The PDK used here is IHP SG13G2 with a modified .lib file: the timing, capacitance and power values were changed, while the .lef, .gds and wire RC files are unchanged. All results below are for the modified .lib, and differ from what the original PDK gives.

==> config.mk <==
export PLATFORM = ihp-sg13g2
export DESIGN_NAME = load_return_unit_flat
export DESIGN_NICKNAME = d
export VERILOG_FILES = /design/src/rtl/load_return_unit_pkg.sv /design/src/rtl/load_return_unit_if.sv /design/src/rtl/load_return_unit_extend.sv /design/src/rtl/load_return_unit.sv /design/src/flat_wrapper.sv
export SDC_FILE = /design/constraint.sdc
export NUM_CORES = 1
export LEC_CHECK = 0
export BUFFER_PORTS_ARGS = -buffer_cell sg13g2_buf_4
export CAP_MARGIN = 20
export CORE_MARGIN = 18
export CORE_UTILIZATION = 54
export DETAILED_ROUTE_END_ITERATION = 12
export LIB_FILES = /design/modified/sg13g2_stdcell_typ_1p20V_25C.lib
export PLACE_DENSITY = 0.87
export SETUP_SLACK_MARGIN = 0.2
export SLEW_MARGIN = 20
export SYNTH_ARGS = -nofsm -noshare
export SYNTH_HDL_FRONTEND = slang
export SYNTH_HIERARCHICAL = 1
export SYNTH_SLANG_ARGS = --single-unit
==> constraint.sdc <==
create_clock -name clk -period 4 [get_ports clk]
set_clock_uncertainty 0.2 [all_clocks]
set_input_delay 0.2 -clock clk [delete_from_list [all_inputs] [get_ports clk]]
set_output_delay 0.2 -clock clk [all_outputs]
set_load 0.03 [all_outputs]
==> src/rtl/load_return_unit_pkg.sv <==
// Shared types for the memory-stage load engine: size encodings and the
// per-entry record kept for every outstanding load.
package load_pkg;

    localparam int DEPTH_DEFAULT = 2;

    typedef enum logic [1:0] {
        SZ_BYTE = 2'd0,
        SZ_HALF = 2'd1,
        SZ_WORD = 2'd2,
        SZ_RSVD = 2'd3
    } size_e;

    typedef struct packed {
        logic [4:0] dest;
        logic [1:0] off;
        size_e      size;
        logic       sgn;
        logic       killed;
    } load_entry_t;

endpackage

==> src/rtl/load_return_unit_if.sv <==
// Load-engine signal bundle: pipe3 request, data-memory bus, write-back and
// the pending-destination view used by the pipe2 hazard logic.
interface load_return_unit_if #(
    parameter int DEPTH = 2
);
    logic                 ld_valid;
    logic                 ld_ready;
    logic [31:0]          ld_addr;
    logic [1:0]           ld_size;
    logic                 ld_signed;
    logic [4:0]           ld_dest;
    logic                 flush;

    logic                 data_req;
    logic [31:0]          data_addr;
    logic [1:0]           data_size;
    logic                 data_addr_ok;
    logic [31:0]          data_rdata;
    logic                 data_data_ok;

    logic                 wb_valid;
    logic [4:0]           wb_dest;
    logic [31:0]          wb_data;

    logic [DEPTH-1:0]     pend_valid;
    logic [5*DEPTH-1:0]   pend_dest;
    logic                 busy;

    // master: the surrounding pipeline and memory bus
    modport master (
        output ld_valid, ld_addr, ld_size, ld_signed, ld_dest, flush,
        output data_addr_ok, data_rdata, data_data_ok,
        input  ld_ready, data_req, data_addr, data_size,
        input  wb_valid, wb_dest, wb_data, pend_valid, pend_dest, busy
    );

    // slave: the load engine itself
    modport slave (
        input  ld_valid, ld_addr, ld_size, ld_signed, ld_dest, flush,
        input  data_addr_ok, data_rdata, data_data_ok,
        output ld_ready, data_req, data_addr, data_size,
        output wb_valid, wb_dest, wb_data, pend_valid, pend_dest, busy
    );

endinterface

==> src/rtl/load_return_unit_extend.sv <==
// Combinational lane select and sign/zero extension of a returned data word.
module load_extend
    import load_pkg::*;
(
    input  logic [31:0] rdata,
    input  logic [1:0]  off,
    input  size_e       size,
    input  logic        sgn,
    output logic [31:0] data
);

    logic [7:0]  byte_lane;
    logic [15:0] half_lane;

    always_comb begin
        byte_lane = rdata[7:0];
        case (off)
            2'd0:    byte_lane = rdata[7:0];
            2'd1:    byte_lane = rdata[15:8];
            2'd2:    byte_lane = rdata[23:16];
            default: byte_lane = rdata[31:24];
        endcase
        half_lane = off[1] ? rdata[31:16] : rdata[15:0];

        // reserved size falls through as a word; it never reaches here legally
        case (size)
            SZ_BYTE: data = {{24{sgn & byte_lane[7]}}, byte_lane};
            SZ_HALF: data = {{16{sgn & half_lane[15]}}, half_lane};
            default: data = rdata;
        endcase
    end

endmodule

==> src/rtl/load_return_unit.sv <==
// In-order load engine: queues bus requests, kills them on flush, and
// registers the aligned write-back when each beat returns.
module load_return_unit
    import load_pkg::*;
#(
    parameter int DEPTH = DEPTH_DEFAULT
) (
    input  logic                clk,
    input  logic                resetn,
    load_return_unit_if.slave   bus
);

    localparam int AW = $clog2(DEPTH);

    logic [AW:0]       head;
    logic [AW:0]       tail;
    logic [AW-1:0]     head_idx;
    logic [AW-1:0]     tail_idx;
    logic [DEPTH-1:0]  occ;
    load_entry_t       q [DEPTH];
    load_entry_t       head_e;
    logic              full;
    logic              empty;
    logic              push;
    logic              pop;
    logic              wb_valid_q;
    logic [4:0]        wb_dest_q;
    logic [31:0]       wb_data_q;
    logic [31:0]       ext_data;

    assign head_idx = head[AW-1:0];
    assign tail_idx = tail[AW-1:0];
    assign full     = (head_idx == tail_idx) && (head[AW] != tail[AW]);
    assign empty    = (head == tail);
    assign head_e   = q[head_idx];

    assign bus.data_req  = bus.ld_valid & ~full & ~bus.flush;
    assign bus.ld_ready  = bus.data_req & bus.data_addr_ok;
    assign bus.data_addr = {bus.ld_addr[31:2], 2'b00};
    assign bus.data_size = bus.ld_size;

    assign push = bus.ld_ready;
    // beats with nothing outstanding are dropped, see the assertion below
    assign pop  = bus.data_data_ok & ~empty;

    load_extend u_extend (
        .rdata (bus.data_rdata),
        .off   (head_e.off),
        .size  (head_e.size),
        .sgn   (head_e.sgn),
        .data  (ext_data)
    );

    always_ff @(posedge clk or negedge resetn) begin
        if (!resetn) begin
            head       <= '0;
            tail       <= '0;
            occ        <= '0;
            wb_valid_q <= 1'b0;
            wb_dest_q  <= '0;
            wb_data_q  <= '0;
            for (int i = 0; i < DEPTH; i++) begin
                q[i] <= '0;
            end
        end else begin
            if (push) begin
                q[tail_idx] <= '{dest:   bus.ld_dest,
                                 off:    bus.ld_addr[1:0],
                                 size:   size_e'(bus.ld_size),
                                 sgn:    bus.ld_signed,
                                 killed: 1'b0};
                occ[tail_idx] <= 1'b1;
                tail          <= tail + 1'b1;
            end
            if (pop) begin
                occ[head_idx] <= 1'b0;
                head          <= head + 1'b1;
            end
            // flush and push are exclusive, so kill never races a fresh entry
            if (bus.flush) begin
                for (int i = 0; i < DEPTH; i++) begin
                    if (occ[i]) begin
                        q[i].killed <= 1'b1;
                    end
                end
            end
            wb_valid_q <= pop & ~head_e.killed & ~bus.flush;
            if (pop && !head_e.killed && !bus.flush) begin
                wb_dest_q <= head_e.dest;
                wb_data_q <= ext_data;
            end
        end
    end

    always_comb begin
        bus.pend_valid = '0;
        bus.pend_dest  = '0;
        for (int i = 0; i < DEPTH; i++) begin
            bus.pend_valid[i]      = occ[i] & ~q[i].killed;
            bus.pend_dest[5*i +: 5] = q[i].dest;
        end
    end

    assign bus.busy     = ~empty;
    assign bus.wb_valid = wb_valid_q;
    assign bus.wb_dest  = wb_dest_q;
    assign bus.wb_data  = wb_data_q;

    stray_data_ok : assert property (@(posedge clk) disable iff (!resetn)
        !(bus.data_data_ok && empty));

endmodule

==> src/flat_wrapper.sv <==
// flat-port wrapper written by rule: the top's interface ports become plain ports
module load_return_unit_flat import load_pkg::*;
#(
    parameter int DEPTH = DEPTH_DEFAULT
)
  (clk, resetn, bus_ld_valid, bus_ld_addr, bus_ld_size, bus_ld_signed, bus_ld_dest, bus_flush, bus_data_addr_ok, bus_data_rdata, bus_data_data_ok, bus_ld_ready, bus_data_req, bus_data_addr, bus_data_size, bus_wb_valid, bus_wb_dest, bus_wb_data, bus_pend_valid, bus_pend_dest, bus_busy);
  load_return_unit_if #(.DEPTH(DEPTH)) bus_i ();
  input  logic clk;
  input  logic resetn;
  input wire logic [$bits(bus_i.ld_valid)-1:0] bus_ld_valid;
  input wire logic [$bits(bus_i.ld_addr)-1:0] bus_ld_addr;
  input wire logic [$bits(bus_i.ld_size)-1:0] bus_ld_size;
  input wire logic [$bits(bus_i.ld_signed)-1:0] bus_ld_signed;
  input wire logic [$bits(bus_i.ld_dest)-1:0] bus_ld_dest;
  input wire logic [$bits(bus_i.flush)-1:0] bus_flush;
  input wire logic [$bits(bus_i.data_addr_ok)-1:0] bus_data_addr_ok;
  input wire logic [$bits(bus_i.data_rdata)-1:0] bus_data_rdata;
  input wire logic [$bits(bus_i.data_data_ok)-1:0] bus_data_data_ok;
  output wire logic [$bits(bus_i.ld_ready)-1:0] bus_ld_ready;
  output wire logic [$bits(bus_i.data_req)-1:0] bus_data_req;
  output wire logic [$bits(bus_i.data_addr)-1:0] bus_data_addr;
  output wire logic [$bits(bus_i.data_size)-1:0] bus_data_size;
  output wire logic [$bits(bus_i.wb_valid)-1:0] bus_wb_valid;
  output wire logic [$bits(bus_i.wb_dest)-1:0] bus_wb_dest;
  output wire logic [$bits(bus_i.wb_data)-1:0] bus_wb_data;
  output wire logic [$bits(bus_i.pend_valid)-1:0] bus_pend_valid;
  output wire logic [$bits(bus_i.pend_dest)-1:0] bus_pend_dest;
  output wire logic [$bits(bus_i.busy)-1:0] bus_busy;
  assign bus_i.ld_valid = bus_ld_valid;
  assign bus_i.ld_addr = bus_ld_addr;
  assign bus_i.ld_size = bus_ld_size;
  assign bus_i.ld_signed = bus_ld_signed;
  assign bus_i.ld_dest = bus_ld_dest;
  assign bus_i.flush = bus_flush;
  assign bus_i.data_addr_ok = bus_data_addr_ok;
  assign bus_i.data_rdata = bus_data_rdata;
  assign bus_i.data_data_ok = bus_data_data_ok;
  assign bus_ld_ready = bus_i.ld_ready;
  assign bus_data_req = bus_i.data_req;
  assign bus_data_addr = bus_i.data_addr;
  assign bus_data_size = bus_i.data_size;
  assign bus_wb_valid = bus_i.wb_valid;
  assign bus_wb_dest = bus_i.wb_dest;
  assign bus_wb_data = bus_i.wb_data;
  assign bus_pend_valid = bus_i.pend_valid;
  assign bus_pend_dest = bus_i.pend_dest;
  assign bus_busy = bus_i.busy;
  load_return_unit #(.DEPTH(DEPTH)) u_core (.clk(clk), .resetn(resetn), .bus(bus_i));
endmodule
==> ihp-sg13g2_excerpts/config.mk <==
# Some lines of ihp-sg13g2/config.mk
# The design's config.mk overrides what is set with ?=.
export DONT_USE_CELLS += \
sg13g2_lgcp_1 \
sg13g2_sighold \
sg13g2_slgcp_1 \
sg13g2_dfrbp_2
export MIN_ROUTING_LAYER    ?= Metal2
export MAX_ROUTING_LAYER    ?= Metal5
==> ihp-sg13g2_excerpts/tech.lef <==
# Some lines of ihp-sg13g2/lef/sg13g2_tech.lef
LAYER Metal2
  TYPE ROUTING ;
  DIRECTION VERTICAL ;
  PITCH 0.48 ;
  WIDTH 0.20 ;
END Metal2
LAYER Metal3
  TYPE ROUTING ;
  DIRECTION HORIZONTAL ;
  PITCH 0.42 ;
  WIDTH 0.20 ;
END Metal3
LAYER Metal4
  TYPE ROUTING ;
  DIRECTION VERTICAL ;
  PITCH 0.48 ;
  WIDTH 0.20 ;
END Metal4
LAYER Metal5
  TYPE ROUTING ;
  DIRECTION HORIZONTAL ;
  PITCH 0.42 ;
  WIDTH 0.20 ;
END Metal5
# Some lines of ihp-sg13g2/lef/sg13g2_stdcell.lef
SITE CoreSite
  CLASS CORE ;
  SIZE 0.48 BY 3.78 ;
END CoreSite
==> ihp-sg13g2_excerpts/setRC.tcl <==
# Some lines of ihp-sg13g2/setRC.tcl
# Resistance in kohm and capacitance in pF, per um of wire. Final timing uses extracted values instead.
set_layer_rc -layer Metal2 -resistance 2.53519E-03 -capacitance 1.69121E-04
set_layer_rc -layer Metal3 -resistance 1.54329E-03 -capacitance 1.82832E-04
set_layer_rc -layer Metal4 -resistance 6.31424E-04 -capacitance 1.66454E-04
set_layer_rc -layer Metal5 -resistance 6.84051E-04 -capacitance 8.57431E-05
set_wire_rc -signal -resistance 2.07259E-03 -capacitance 1.73072E-04
set_wire_rc -clock -resistance 2.48603E-03 -capacitance 1.44812E-04
==> ihp-sg13g2_excerpts/modified/cells.lib <==
/* modified .lib: these are not the original PDK's values */
/* An excerpt, not the whole library; the values are the modified ones that the flow read. Cells:
   for some kinds of gate, the type with the most instances after synthesis of the first run. It
   also covers part of the worst setup path after synthesis of the first run. Some of that path's
   arcs have their delay table, with only the index points near the path's slews and loads. Of an
   arc's conditions, only those that set its delay on the path are kept. Further tables are
   examples, with their first few index points only. Everything else is left out. */
/* /design/modified/sg13g2_stdcell_typ_1p20V_25C.lib (modified) */
library (sg13g2_stdcell_typ_1p20V_25C) {
  delay_model : table_lookup;
  capacitive_load_unit (1,pf);
  leakage_power_unit : "1pW";
  time_unit : "1ns";
  voltage_unit : "1V";
  nom_voltage : 1.2;
  power_lut_template (POWER_7x7ds1) {
    variable_1 : input_transition_time;
    variable_2 : total_output_net_capacitance;
  }
  lu_table_template (TIMING_DELAY_7x7ds1) {
    variable_1 : input_net_transition;
    variable_2 : total_output_net_capacitance;
  }
  power_lut_template (passive_POWER_7x1ds1) {
    variable_1 : input_transition_time;
  }
  cell (sg13g2_a21oi_1) {
    area : 9.072;
    cell_leakage_power : 95.0159;
    pin (Y) {
      direction : "output";
      function : "!((A1*A2)+B1)";
      timing () {
        related_pin : "A1";
        timing_sense : negative_unate;
        timing_type : combinational;
        cell_rise (TIMING_DELAY_7x7ds1) {
          index_1 ("0.0186, 0.0966, 0.174");
          index_2 ("0.001, 0.0234, 0.039");
          values ( \
            "0.0544158, 0.207295, 0.311734", \
            "0.0842714, 0.244948, 0.349878", \
            "0.100614, 0.276604, 0.38287" \
          );
        }
      }
    }
    pin (A1) {
      direction : "input";
      capacitance : 0.00304406;
    }
    pin (A2) {
      direction : "input";
      capacitance : 0.00307998;
    }
    pin (B1) {
      direction : "input";
      capacitance : 0.00290707;
    }
  }
  cell (sg13g2_and2_1) {
    area : 9.072;
    cell_leakage_power : 78.4377;
    pin (X) {
      direction : "output";
      function : "(A*B)";
      timing () {
        related_pin : "A";
        timing_sense : positive_unate;
        timing_type : combinational;
        cell_rise (TIMING_DELAY_7x7ds1) {
          index_1 ("0.0186, 0.0966");
          index_2 ("0.001, 0.0234");
          values ( \
            "0.107402, 0.218833", \
            "0.159549, 0.272557" \
          );
        }
      }
    }
    pin (A) {
      direction : "input";
      capacitance : 0.00241543;
    }
    pin (B) {
      direction : "input";
      capacitance : 0.00240931;
    }
  }
  cell (sg13g2_buf_1) {
    area : 7.2576;
    cell_leakage_power : 86.0473;
    pin (X) {
      direction : "output";
      function : "A";
      timing () {
        related_pin : "A";
        timing_sense : positive_unate;
        timing_type : combinational;
        cell_rise (TIMING_DELAY_7x7ds1) {
          index_1 ("0.0186, 0.0966");
          index_2 ("0.0234, 0.039, 0.0648, 0.108");
          values ( \
            "0.132612, 0.182725, 0.265442, 0.403614", \
            "0.171612, 0.221806, 0.304393, 0.442778" \
          );
        }
      }
      internal_power () {
        related_pin : "A";
        rise_power (POWER_7x7ds1) {
          index_1 ("0.0186, 0.0966, 0.174");
          index_2 ("0.001, 0.0234");
          values ( \
            "0.00731446, 0.00783926", \
            "0.0069671, 0.00739726", \
            "0.00701573, 0.00733129" \
          );
        }
      }
    }
    pin (A) {
      direction : "input";
      capacitance : 0.00217285;
    }
  }
  cell (sg13g2_dfrbpq_1) {
    area : 48.9888;
    cell_leakage_power : 510.516;
    pin (Q) {
      direction : "output";
      function : "IQ";
      timing () {
        related_pin : "CLK";
        timing_sense : non_unate;
        timing_type : rising_edge;
        cell_rise (TIMING_DELAY_7x7ds1) {
          index_1 ("0.0186, 0.0966");
          index_2 ("0.001, 0.0234, 0.039");
          values ( \
            "0.276672, 0.392154, 0.468823", \
            "0.343173, 0.459673, 0.536547" \
          );
        }
      }
    }
    pin (CLK) {
      direction : "input";
      capacitance : 0.00288047;
      internal_power () {
        rise_power (passive_POWER_7x1ds1) {
          index_1 ("0.0186, 0.0966, 0.174");
          values ( \
            "0.0144713, 0.0139653, 0.0139998" \
          );
        }
      }
    }
    pin (D) {
      direction : "input";
      capacitance : 0.0014764;
    }
    pin (RESET_B) {
      direction : "input";
      capacitance : 0.00529013;
    }
    ff (IQ,IQN) {
      clear : "RESET_B'";
      clocked_on : "CLK";
      next_state : "D";
    }
  }
  cell (sg13g2_inv_1) {
    area : 5.4432;
    cell_leakage_power : 30.8716;
    pin (Y) {
      direction : "output";
      function : "!(A)";
      timing () {
        related_pin : "A";
        timing_sense : negative_unate;
        timing_type : combinational;
        cell_rise (TIMING_DELAY_7x7ds1) {
          index_1 ("0.0186, 0.0966");
          index_2 ("0.001, 0.0234, 0.039");
          values ( \
            "0.0306414, 0.126496, 0.190924", \
            "0.0593518, 0.189795, 0.25679" \
          );
        }
      }
    }
    pin (A) {
      direction : "input";
      capacitance : 0.00338359;
    }
  }
  cell (sg13g2_mux2_1) {
    area : 18.144;
    cell_leakage_power : 128.096;
    pin (X) {
      direction : "output";
      function : "(!S*A0)+(S*A1)";
      timing () {
        related_pin : "S";
        timing_sense : positive_unate;
        timing_type : combinational;
        when : "(!A0 * A1)";
        cell_fall (TIMING_DELAY_7x7ds1) {
          index_1 ("0.0186, 0.0966, 0.174, 0.3294");
          index_2 ("0.001, 0.0234");
          values ( \
            "0.165593, 0.266378", \
            "0.212242, 0.313375", \
            "0.245853, 0.349043", \
            "0.297464, 0.405828" \
          );
        }
      }
      timing () {
        related_pin : "S";
        timing_sense : negative_unate;
        timing_type : combinational;
        when : "(A0 * !A1)";
        cell_fall (TIMING_DELAY_7x7ds1) {
          index_1 ("0.0186, 0.0966, 0.174, 0.3294");
          index_2 ("0.001, 0.0234");
          values ( \
            "0.212069, 0.313167", \
            "0.263148, 0.364135", \
            "0.295697, 0.396504", \
            "0.342386, 0.443337" \
          );
        }
      }
      internal_power () {
        related_pin : "S";
        rise_power (POWER_7x7ds1) {
          index_1 ("0.0186, 0.0966");
          index_2 ("0.001, 0.0234");
          values ( \
            "0.00753372, 0.00784962", \
            "0.00745791, 0.00775779" \
          );
        }
      }
    }
    pin (A0) {
      direction : "input";
      capacitance : 0.00316983;
    }
    pin (A1) {
      direction : "input";
      capacitance : 0.00328846;
    }
    pin (S) {
      direction : "input";
      capacitance : 0.00575735;
    }
  }
  cell (sg13g2_nand2_1) {
    area : 7.2576;
    cell_leakage_power : 86.1203;
    pin (Y) {
      direction : "output";
      function : "!(A*B)";
    }
    pin (A) {
      direction : "input";
      capacitance : 0.00366513;
    }
    pin (B) {
      direction : "input";
      capacitance : 0.00378221;
    }
  }
  cell (sg13g2_nand3_1) {
    area : 9.072;
    pin (Y) {
      direction : "output";
      function : "!(A*B*C)";
      timing () {
        related_pin : "A";
        timing_sense : negative_unate;
        timing_type : combinational;
        cell_fall (TIMING_DELAY_7x7ds1) {
          index_1 ("0.0186, 0.0966");
          index_2 ("0.001, 0.0234");
          values ( \
            "0.0632586, 0.25955", \
            "0.0999657, 0.312597" \
          );
        }
      }
    }
    pin (A) {
      direction : "input";
      capacitance : 0.00365731;
    }
    pin (B) {
      direction : "input";
      capacitance : 0.00382205;
    }
    pin (C) {
      direction : "input";
      capacitance : 0.00378355;
    }
  }
  cell (sg13g2_nor2b_1) {
    area : 9.072;
    cell_leakage_power : 125.048;
    pin (Y) {
      direction : "output";
      function : "!(A+!B_N)";
      timing () {
        related_pin : "A";
        timing_sense : negative_unate;
        timing_type : combinational;
        cell_rise (TIMING_DELAY_7x7ds1) {
          index_1 ("0.0186, 0.0966, 0.174");
          index_2 ("0.001, 0.0234");
          values ( \
            "0.0409735, 0.194982", \
            "0.0675748, 0.235898", \
            "0.0819149, 0.27469" \
          );
        }
      }
    }
    pin (A) {
      direction : "input";
      capacitance : 0.00271884;
    }
    pin (B_N) {
      direction : "input";
      capacitance : 0.00210731;
    }
  }
  cell (sg13g2_o21ai_1) {
    area : 9.072;
    cell_leakage_power : 106.378;
    pin (Y) {
      direction : "output";
      function : "!((A1+A2)*B1)";
      timing () {
        related_pin : "A1";
        timing_sense : negative_unate;
        timing_type : combinational;
        cell_rise (TIMING_DELAY_7x7ds1) {
          index_1 ("0.0186, 0.0966");
          index_2 ("0.001, 0.0234, 0.039");
          values ( \
            "0.137693, 0.460672, 0.681827", \
            "0.196417, 0.527426, 0.749164" \
          );
        }
      }
    }
    pin (A1) {
      direction : "input";
      capacitance : 0.00333783;
    }
    pin (A2) {
      direction : "input";
      capacitance : 0.00330719;
    }
    pin (B1) {
      direction : "input";
      capacitance : 0.00317753;
    }
  }
  cell (sg13g2_or3_1) {
    area : 12.7008;
    cell_leakage_power : 82.9076;
    pin (X) {
      direction : "output";
      function : "(A+B+C)";
      timing () {
        related_pin : "A";
        timing_sense : positive_unate;
        timing_type : combinational;
        cell_rise (TIMING_DELAY_7x7ds1) {
          index_1 ("0.0186, 0.0966, 0.174");
          index_2 ("0.001, 0.0234, 0.039");
          values ( \
            "0.08586, 0.175822, 0.233956", \
            "0.140238, 0.230724, 0.288806", \
            "0.177208, 0.269147, 0.327177" \
          );
        }
      }
    }
    pin (A) {
      direction : "input";
      capacitance : 0.0025164;
    }
    pin (B) {
      direction : "input";
      capacitance : 0.0024518;
    }
    pin (C) {
      direction : "input";
      capacitance : 0.00233099;
    }
  }
  cell (sg13g2_tielo) {
    area : 7.2576;
    cell_leakage_power : 49.7493;
    pin (L_LO) {
      direction : "output";
      function : "0";
    }
  }
  cell (sg13g2_xnor2_1) {
    area : 14.5152;
    cell_leakage_power : 136.337;
    pin (Y) {
      direction : "output";
      function : "!(A^B)";
      timing () {
        related_pin : "A";
        timing_sense : non_unate;
        timing_type : combinational;
        cell_rise (TIMING_DELAY_7x7ds1) {
          index_1 ("0.0186, 0.0966, 0.174");
          index_2 ("0.001, 0.0234");
          values ( \
            "0.0679951, 0.233019", \
            "0.102422, 0.273229", \
            "0.123809, 0.307959" \
          );
        }
      }
    }
    pin (A) {
      direction : "input";
      capacitance : 0.00775807;
    }
    pin (B) {
      direction : "input";
      capacitance : 0.00702187;
    }
  }
}
The following results are with the modified .lib, not the original.
== Word-level counts from Yosys, hierarchy flattened ==
Cells that the tools add are included.

* Register bits after elaboration: 66
* Output and inout port bits: 87
* Logic and storage cells: 82

* Add/sub/neg operators: 2
* Magnitude comparators: 7
* Eq/ne operators: 6
* Muxes and demuxes: 20
* Bitwise logic cells: 21
* Reduce and logical (&&, ||, !) cells: 10

{| class="wikitable"
|+ Operators by type and width
! operator !! number
|-
| $pmux W32 S2 || 1
|-
| $mux W11 || 4
|-
| $pmux W8 S3 || 1
|-
| $bwmux W22 || 1
|-
| $mux W16 || 1
|-
| $mux W12 || 1
|-
| $demux W11 S1 || 1
|-
| $and A1 B1 Y1 || 10
|-
| $logic_and A1 B1 Y1 || 6
|-
| $mux W1 || 6
|-
| $not A1 Y1 || 6
|-
| $add A2 B1 Y2 const B || 2
|-
| $eq A2 B1 Y1 const B || 2
|-
| $ge A2 B2 Y1 const B || 2
|-
| $logic_not A2 Y1 || 2
|-
| $lt A1 B2 Y1 const B || 2
|-
| $mux W2 || 2
|-
| $not A1 Y2 || 2
|-
| $and A2 B2 Y2 || 1
|-
| $demux W1 S1 || 2
|-
| $eq A2 B2 Y1 || 1
|-
| $eq A2 B2 Y1 const B || 1
|-
| $ge A1 B1 Y1 const B || 2
|-
| $logic_not A1 Y1 || 2
|-
| 5 further kinds || 5
|}

== Logic depth before layout (Yosys ltp) ==
Gate-level depths: netlist of the first run.

* Word-level depth: 9
* Gate-level depth with buffers: 11
* Mapped depth without buffers: 6

== Modules after synthesis ==
The synthesis of the first run kept the hierarchy.

{| class="wikitable"
|+ Modules (own cells, without submodules)
! module !! instances !! cells an instance !! area each (um2) !! sequential area each (um2)
|-
| load_return_unit || 1 || 220 || 5232.7 || 3233.3
|-
| load_extend || 1 || 128 || 1220.4 || 0.0
|}

== Worst setup path before layout of the first run ==
OpenSTA, ideal clock, no wires.

* Path type: register to register
* Start: reg u_core.head[0]
* End: reg u_core.wb_data_q[15], in the netlist u_core/bus.wb_data[15]
* Data arrival time: 2.139 ns
* Data required time: 3.568 ns
* Slack: 1.429 ns
* Stages on the path, launching flop included: 11
* Cells stage by stage: dfrbpq_1 > buf_4 > buf_1 > mux2_1 > buf_16 > mux2_1 > mux2_1 > nand3_1 > buf_4 > nand3_1 > mux2_1

{| class="wikitable"
|+ RTL lines
! what !! line !! text
|-
| from (decl) || load_return_unit.sv:15 || <nowiki>logic [AW:0] head;</nowiki>
|-
| from (signal assigned) || load_return_unit.sv:77 || <nowiki>head <= head + 1'b1;</nowiki>
|-
| to (signal assigned) || load_return_unit.sv:90 || <nowiki>wb_data_q <= ext_data;</nowiki>
|-
| to (decl) || load_return_unit.sv:28 || <nowiki>logic [31:0] wb_data_q;</nowiki>
|}

== Worst setup path after layout of the first run ==
* Start: reg u_core.head[0]
* End: reg u_core.wb_data_q[13], in the netlist u_core/bus.wb_data[13]

* Longest elaborated chain between the ends: 8

{| class="wikitable"
|+ Ends and longest elaborated chain
! what !! line !! text
|-
| $not A1 Y2 (not written as such) || load_return_unit.sv:35 || <nowiki>assign head_e = q[head_idx];</nowiki>
|-
| $mux W11 (not written as such) (3 in a row) || load_return_unit.sv:35 ||
|-
| $eq A2 B2 Y1, or another cell as far along || load_return_unit_extend.sv:17 || <nowiki>case (off)</nowiki>
|-
| $pmux W8 S3 || load_return_unit_extend.sv:17 ||
|-
| $and A1 B1 Y1 || load_return_unit_extend.sv:27 || <nowiki>SZ_BYTE: data = {{24{sgn & byte_lane[7]}}, byte_lane};</nowiki>
|-
| $pmux W32 S2 || load_return_unit_extend.sv:26 || <nowiki>case (size)</nowiki>
|}

Parallel ways exist; a longest one is shown, timed or not. The select of a mux whose other input is x is not followed.
A chain may end at the register's enable or synchronous reset.

== Use of the excerpt's cells after synthesis of the first run ==
{| class="wikitable"
|+ Instances and area
! cell type !! number !! area of all instances (um2)
|-
| mux2_1 || 70 || 1270.1
|-
| dfrbpq_1 || 66 || 3233.3
|-
| buf_1 || 51 || 370.1
|-
| inv_1 || 24 || 130.6
|-
| a21oi_1 || 20 || 181.4
|-
| nand2_1 || 19 || 137.9
|-
| nor2b_1 || 13 || 117.9
|-
| o21ai_1 || 10 || 90.7
|-
| xnor2_1 || 4 || 58.1
|-
| and2_1 || 4 || 36.3
|-
| nand3_1 || 3 || 27.2
|-
| or3_1 || 1 || 12.7
|-
| tielo || 1 || 7.3
|-
| types not in the excerpt (13) || 62 || 779.5
|-
| total || 348 || 6453.2
|}

== Cell delays on the worst setup path before layout of the first run ==
OpenSTA, ideal clock, no wires.

* Path type: register to register
* Launch clock arrival: 0.0000 ns

{| class="wikitable"
|+ Arcs
! cell type !! pins !! edges !! input transition (ns) !! load capacitance (pF) !! arc delay (ns)
|-
| dfrbpq_1 || CLK->Q || rise->rise || 0.0000 || 0.0037 || 0.2747
|-
| buf_4 || A->X || rise->rise || 0.0487 || 0.0426 || 0.1393
|-
| buf_1 || A->X || rise->rise || 0.0684 || 0.0547 || 0.2580
|-
| mux2_1 || S->X || rise->fall || 0.2647 || 0.0218 || 0.4166
|-
| buf_16 || A->X || fall->fall || 0.1351 || 0.0287 || 0.1351
|-
| mux2_1 || S->X || fall->fall || 0.0297 || 0.0063 || 0.1959
|-
| mux2_1 || A1->X || fall->fall || 0.0673 || 0.0065 || 0.2072
|-
| nand3_1 || B->Y || fall->rise || 0.0706 || 0.0037 || 0.0818
|-
| buf_4 || A->X || rise->rise || 0.0618 || 0.0297 || 0.1353
|-
| nand3_1 || A->Y || rise->fall || 0.0550 || 0.0031 || 0.0997
|-
| mux2_1 || A0->X || fall->fall || 0.0902 || 0.0015 || 0.1956
|}

* Data arrival time: 2.1393 ns
* Data required time: 3.5681 ns
* Slack: 1.4288 ns

The following results are with the modified .lib, not the original.
==> results of run 1 <==
[routing by layer]
layer,track usage (%),vias to the layer above
Metal2,21.1,1209
Metal3,13.4,109
Metal5,0.234,-
Metal4,0.371,6
Metal1,-,1408
[logic make-up (layout without fill, tap and decap cells)]
kind of cell,count (synthesis),count (layout)
buf+inv,88,200
mux,70,70
flops,66,66
compound gates,63,63
simple gates,53,53
xor+xnor,7,7
other cells,1,2
[layout make-up]
class	count	area share [%]
Clock buffer	17	4.76
Clock inverter	14	0.925
Inverter	24	1.59
Multi-Input combinational cell	193	30.0
Sequential cell	66	39.2
Tie cell	2	0.176
Timing Repair Buffer	145	23.3
[per-stage QoR]
stage               hold WS, ns  power (W)
detailed placement        0.200    0.00342
floorplan                 0.172    0.00296
global placement          0.200    0.00337
CTS                      0.0315    0.00403
finish                   0.0502    0.00401
global route             0.0352    0.00420
[cells in the final DEF (no fill, tap or decap), types with 4 or more instances in the layout]
| cell | instances |
|---|---|
| inv_1 | 38 |
| a21o_1 | 15 |
| and2_1 | 4 |
| a22oi_1 | 17 |
| xnor2_1 | 4 |
| nand2_1 | 19 |
| o21ai_1 | 10 |
| dfrbpq_1 | 66 |
| nor2b_1 | 13 |
| buf_1 | 29 |
| buf_8 | 16 |
| buf_4 | 103 |
| dlygate4sd3_1 | 14 |
| nor2_1 | 8 |
| mux2_1 | 70 |
| a21oi_1 | 20 |
[power by group]
group          internal [W]  switching (W)
sequential          0.00174       0.000144
clock              0.000404       0.000190
combinational      0.000757       0.000771
total               0.00290        0.00110
[sequential cells by signal (all words and copies together), names as in the netlist]
signal / cells
u_core/occ: 2
u_core/bus.wb_dest: 5
u_core/bus.wb_valid: 1
u_core/bus.wb_data: 32
u_core/head: 2
u_core/bus.pend_dest: 10
u_core/tail: 2
u_core/q: 12
[worst register-to-register path, stage delays in order (launching register included)]
cell,delay [ns]
dfrbpq_1,0.48
buf_1,0.31
xor2_1,0.18
o21ai_1,0.48
or3_1,0.38
buf_1,0.29
buf_1,0.32
mux2_1,0.35
[worst paths after layout]
path                                             from                                   to  slack, ns  cells after the start
min in group asynchronous                      resetn  u_core/bus.pend_dest[9]$_DFFE_PN0P_       0.37                      2
hold / removal                     bus_data_rdata[29]   u_core/bus.wb_data[29]$_DFFE_PN0P_       0.05                      4
setup / recovery           u_core/head[0]$_DFFE_PN0P_   u_core/bus.wb_data[13]$_DFFE_PN0P_       0.79                      7
hold reg to reg               u_core/occ[0]$_DFF_PN0_              u_core/occ[0]$_DFF_PN0_       0.34                      2
setup reg to reg           u_core/head[0]$_DFFE_PN0P_   u_core/bus.wb_data[13]$_DFFE_PN0P_       0.79                      7
max in group asynchronous                      resetn    u_core/bus.wb_data[5]$_DFFE_PN0P_       2.27                      5
==> key figures, run 1 <==
Run status
  – Status: finished, violations left
  – Violated checks: max-fanout violations

Die
  – Die H: between 100 and 150 microns
  – Tap Count: 0
  – Number of placed I/O pins: roughly 170
  – Floorplan Core Area: 11,500 sq um
  – Number of standard-cell rows in the floorplan: 28
  – Initial Utilization: 56.0%
  – X dimension of the die: between 100 and 150 microns
  – Die area: roughly 21,000 sq um

Synthesis
  – Mean cell area of the mapped netlist: between 15 and 20 sq um
  – Xor/xnor cell area share of the yosys netlist: ~1.6%
  – Post-synth top flop: dfrbpq_1
  – Simple logic cell fraction of the synthesized area: around 7%
  – Post-synth top area share: between 50% and 60%
  – Number of synthesized register bits: 66
  – Synthesis Warnings: 5
  – Combinational family with the most area after synthesis: multiplexers
  – Compound-cell area share of the yosys netlist: approximately a tenth
  – Post-synthesis instance area: 6450 sq um
  – Cells after synthesis: 348
  – Commonest cells post-synth: mux2_1, dfrbpq_1, buf_1
  – Mux cell area share after synthesis: a little under 20%
  – Seq/Total Area, Yosys: between 50% and 60%
  – Synth area leaders: dfrbpq_1, mux2_1, buf_1, a21o_1, a22oi_1
  – Most used standard cell by instance count after synthesis: mux2_1
  – Synth area leader: dfrbpq_1
  – Number of distinct standard cells referenced by the synthesized netlist: 26

Final layout
  – Filler cell count: 485
  – Share of cells above drive strength 1: between 20% and 30%
  – Area of combinational cells with multiple inputs: 2470 sq um
  – Total non-filler cell area in the finished layout: roughly 8200 sq um
  – Final core utilization: between 70% and 80%
  – # nets final: approximately 530
  – Area Overhead vs Synth: 27.7%
  – Antenna Diode Count: 0
  – Sequential Area: 3230 sq um
  – Layout Cells excl Fill: 461

Clock tree
  – CTS root buffer: buf_4
  – Post-CTS repair timing setup buffer count: 0
  – Hold_buf cts: 14
  – Clock transition at the register clock pins on the worst setup and hold paths after CTS: approximately 0.040 ns
  – Post-cts gate resize count: 0
  – Clock insertion delay at the later pin of the skew report: roughly 0.38 ns
  – Clk buf depth: 2
  – TritonCTS clock tree: built
  – H-Tree Level Count: 4
  – CTS buffer count: 17
  – Clock sinks: 66

Timing
  – Max-fanout violation count: 1
  – Maximum frequency from static timing analysis: 311 MHz
  – Fin. Hold Viols: 0
  – Post-route setup TNS: 0 ns
  – Final critical-path share of the clock period: 80.3%
  – Final Critical Period: 3.21 ns
  – Rel. slew slack: 66.3%
  – Final-report setup violation count: 0
  – Setup repair after global routing missed its margin: no
  – Final max-slew violation count: 0
  – Post-layout worst setup margin: slightly below 0.8 ns
  – Transition at the pin with the smallest max-transition slack: 0.845 ns

Drt
  – Wire length the detailed router placed on Metal2: roughly 6600 microns
  – DR WL Metal3: around 5700 microns
  – Total iterations of the first detailed-routing run: 4
  – Drt drc: 0
  – Topmost layer with routed signal wires: Metal5
  – Vias: around 2.7k
  – Metal4 Routed Length: approximately 470 microns
  – Number of DRC markers after the initial detailed-route iteration: between 150 and 200
  – Post-detailed-route wirelength per cell: 28.0 microns
  – Wirelength, routed: roughly 13,000 microns
  – Number of vias per cell after detailed routing: between 5 and 6
  – Residual antenna-violating net count after detailed routing: 0

GRT
  – Grt total ovfl: 0
  – Antenna violations before repair: 0
  – Largest net degree at the start of global routing: 17
  – Vias in the first global route: about 2.9k
  – GRT Resource Usage Total: roughly 8.5%
  – First-pass GRT wire length: approximately 20,000 microns

Placement
  – Cell area after placement: about 7500 sq um
  – Worst setup slack before clock tree synthesis: around 0.84 ns
  – Placed Cells incl. Taps: 416
  – Input/output buffers: between 100 and 150
  – Detailed-placement wirelength estimate: ~11,000 microns
  – Routability congestion estimate: slightly below 0.6

Setup path
  – Top fanout value on the critical path: 8
  – CP startpoint kind: register
  – Worst-path cell with the longest stage delay: dfrbpq_1
  – CP required: around 4 ns
  – Family with the most delay on the worst path: buffers and inverters
  – Setup CP Type: reg2reg
  – Maximum single-stage delay on the critical path: 0.48 ns
  – Cell-by-cell listing of the critical path: buf_1 -> xor2_1 -> o21ai_1 -> or3_1 -> buf_1 -> buf_1 -> mux2_1
  – Arrival time of data at the critical path endpoint: 3.17 ns
  – Combined buffer and inverter count along the critical path: 3
  – Endpoint kind of the worst setup timing path: register
  – Most common cell on crit path: buf_1

Pwr
  – Areal power density over the cells: about 490 nW/um^2
  – Static Leak: roughly 240 nW
  – Worst voltage drop across the vdd grid: 0.00582 V

Min path
  – Tightest Hold Check Type: in2reg

Flow run
  – Count of maximum capacitance violations: 0
Power figures use the tool's default switching activity.
==> run 2: changes to the inputs <==
--- a/config.mk
+++ b/config.mk
@@ -8,10 +8,10 @@
 export BUFFER_PORTS_ARGS = -buffer_cell sg13g2_buf_4
 export CAP_MARGIN = 20
 export CORE_MARGIN = 18
-export CORE_UTILIZATION = 54
+export CORE_UTILIZATION = 50
 export DETAILED_ROUTE_END_ITERATION = 12
 export LIB_FILES = /design/modified/sg13g2_stdcell_typ_1p20V_25C.lib
-export PLACE_DENSITY = 0.87
+export PLACE_DENSITY = 0.82
 export SETUP_SLACK_MARGIN = 0.2
 export SLEW_MARGIN = 20
 export SYNTH_ARGS = -nofsm -noshare
==> constraint.sdc (replaced) <==
create_clock -name clk -period 3.32 [get_ports clk]
set_clock_uncertainty 0.2 [all_clocks]
set_input_delay 0.166 -clock clk [delete_from_list [all_inputs] [get_ports clk]]
set_output_delay 0.166 -clock clk [all_outputs]
set_load 0.03 [all_outputs]
The following results are with the modified .lib, not the original.
==> key figures, run 2 (synthesized netlist as in run 1, its figures left out) <==
Clock tree
  – Clock transition at the register clock pins on the worst setup and hold paths after CTS: 0.04 ns (about the same)
  – Clock insertion delay at the later pin of the skew report: 0.39 ns (was 0.38 ns)
  – Clock sinks: 66 (unchanged)
  – H-Tree Level Count: 4 (unchanged)
  – TritonCTS clock tree: built (unchanged)
  – CTS root buffer: buf_4 (unchanged)
  – Clk buf depth: 2 (unchanged)
  – CTS buffer count: 17 (unchanged)

Timing
  – Post-route setup TNS: 0 ns (unchanged)
  – Fin. Hold Viols: 0 (unchanged)
  – Final-report setup violation count: 0 (unchanged)
  – Final critical-path share of the clock period: 88.1% (was 80.3%)
  – Final Critical Period: 2.92 ns (was 3.21 ns)
  – Tightest hold margin: 0.0223 ns (was 0.0502 ns)
  – Maximum frequency from static timing analysis: 342 MHz (was 311 MHz)
  – Final max-slew violation count: 0 (unchanged)
  – Transition at the pin with the smallest max-transition slack: 0.572 ns (was 0.845 ns)
  – Setup repair after global routing missed its margin: no (unchanged)
  – Rel. slew slack: 77.2% (was 66.3%)
  – Max-fanout violation count: 1 (unchanged)

Setup path
  – CP startpoint kind: register (unchanged)
  – CP required: 3.29 ns (was 3.96 ns)
  – Setup CP Type: reg2reg (unchanged)
  – Endpoint kind of the worst setup timing path: register (unchanged)
  – FF-to-FF path depth: 6 (was 7)
  – Top fanout value on the critical path: 8 (unchanged)
  – Arrival time of data at the critical path endpoint: 2.89 ns (was 3.17 ns)

Die
  – Initial Utilization: 52.0% (was 56.0%)
  – X dimension of the die: 150 microns (was 145 microns)
  – Number of placed I/O pins: 165 (unchanged)
  – Die H: 150 microns (was 145 microns)
  – Number of standard-cell rows in the floorplan: 29 (was 28)
  – Die area: 22,400 sq um (was 21,100 sq um)
  – Tap Count: 0 (unchanged)
  – Floorplan Core Area: 12,400 sq um (was 11,500 sq um)

Pwr
  – Static Leak: 279 nW (was 237 nW)
  – Areal power density over the cells: 583 nW/um^2 (was 486 nW/um^2)
  – Overall power consumption: 0.00486 W (was 0.00401 W)
  – Worst voltage drop across the vdd grid: 0.00593 V (was 0.00582 V)

Drt
  – Wirelength, routed: 13,600 microns (was 12,900 microns)
  – Total iterations of the first detailed-routing run: 4 (unchanged)
  – Residual antenna-violating net count after detailed routing: 0 (unchanged)
  – Number of vias per cell after detailed routing: 5.87 (was 5.93)
  – Vias: 2,751 (was 2,732)
  – Number of DRC markers after the initial detailed-route iteration: 145 (was 158)
  – Drt drc: 0 (unchanged)
  – Post-detailed-route wirelength per cell: 29.0 microns (was 28.0 microns)

Placement
  – Routability congestion estimate: 0.539 (was 0.596)
  – Detailed-placement wirelength estimate: 10,800 microns (was 10,600 microns)
  – Input/output buffers: 102 (unchanged)

Min path
  – Tightest Hold Check Type: in2reg (unchanged)
  – Number of stages on the worst hold path: 4 (unchanged)

Final layout
  – Area Overhead vs Synth: 29.2% (was 27.7%)
  – Largest register FFs: 32 (unchanged)
  – Highest-count cells in the layout ignoring fill and taps: buf_4, mux2_1, dfrbpq_1, inv_1, buf_1 (unchanged)
  – Most common cell after layout, fill and taps aside: buf_4 (unchanged)
  – Area of combinational cells with multiple inputs: 2470 sq um (about the same)
  – Filler cell count: 564 (was 485)
  – Share of cells above drive strength 1: 25.6% (was 25.8%)
  – Sequential Area: 3230 sq um (unchanged)
  – Antenna Diode Count: 0 (unchanged)
  – # nets final: 535 (was 527)

GRT
  – Vias in the first global route: 2,887 (was 2,874)
  – GRT Resource Usage Total: 8.52% (was 8.54%)
  – Largest net degree at the start of global routing: 17 (unchanged)
  – Grt total ovfl: 0 (unchanged)
  – Antenna violations before repair: 0 (unchanged)
  – First-pass GRT wire length: 20,700 microns (was 20,000 microns)

Run status
  – Violated checks: max-fanout violations (unchanged)
  – Status: finished, violations left (unchanged)

Flow run
  – Count of maximum capacitance violations: 0 (unchanged)
[run 2: cell types whose count changed in the layout (fill, tap and decap cells not counted)]
cell / previous run / this run
buf_1: 29 / 33
dlygate4sd3_1: 14 / 18
or3_1: 1 / 0
or3_2: 0 / 1
[run 2: per-stage QoR]
| stage | util, % | instances | area (sq um) | setup slack, ns |
|---|---|---|---|---|
| global route | 67.1 | 469 | 8340 | 0.231 |
| finish | 67.1 | 469 | 8340 | 0.396 |
| floorplan | - | 349 | 6460 | 0.749 |
| CTS | 66.7 | 466 | 8280 | 0.333 |
| detailed placement | 61.0 | 420 | 7570 | 0.381 |
| global placement | 61.0 | 420 | 7570 | 0.566 |
[run 2: final timing paths]
| path | slack, ns | end | start |
|---|---|---|---|
| worst max-delay path | 0.40 | u_core/bus.wb_data[31]$_DFFE_PN0P_ | u_core/head[0]$_DFFE_PN0P_ |
| worst min-delay path | 0.02 | u_core/bus.wb_data[26]$_DFFE_PN0P_ | bus_data_rdata[26] |
| worst max register to register | 0.40 | u_core/bus.wb_data[31]$_DFFE_PN0P_ | u_core/head[0]$_DFFE_PN0P_ |
| worst min register to register | 0.33 | u_core/occ[0]$_DFF_PN0_ | u_core/occ[0]$_DFF_PN0_ |
| max in group asynchronous | 1.72 | u_core/bus.wb_data[17]$_DFFE_PN0P_ | resetn |
| min in group asynchronous | 0.29 | u_core/bus.wb_dest[2]$_DFFE_PN0P_ | resetn |
[run 2: timing repair]
item                                    4_1_cts  5_1_grt
gates resized for setup                       0        1
hold buffers                                 15        3
setup buffers                                 0        0
endpoints found under the setup margin        0       17
endpoints found under the hold margin        25        3
[run 2: area by class of cell]
type	count	area share, %
Clock inverter	14	0.914
Timing Repair Buffer	153	24.2
Inverter	24	1.57
Tie cell	2	0.174
Multi-Input combinational cell	193	29.7
Clock buffer	17	4.70
Sequential cell	66	38.8
[run 2: per-layer routing]
| metal | global-route usage (%) | wire [microns] | up-vias |
|---|---|---|---|
| Metal1 | - | - | 1415 |
| Metal2 | 22.0 | 7140 | 1243 |
| Metal3 | 13.0 | 5980 | 88 |
| Metal5 | 0 | 22 | - |
| Metal4 | 0.124 | 436 | 5 |
[run 2: report_power, final]
part	internal [W]	switching, W
Sequential	0.00210	0.000172
Combinational	0.000921	0.000940
Clock	0.000487	0.000240
Total	0.00351	0.00135
[run 2: worst max-delay path, stage by stage (launching register included)]
cell and delay (ns):
dfrbpq_1 0.49, buf_1 0.28, xor2_1 0.14, o21ai_1 0.52, or3_2 0.44, buf_1 0.30, mux2_1 0.34
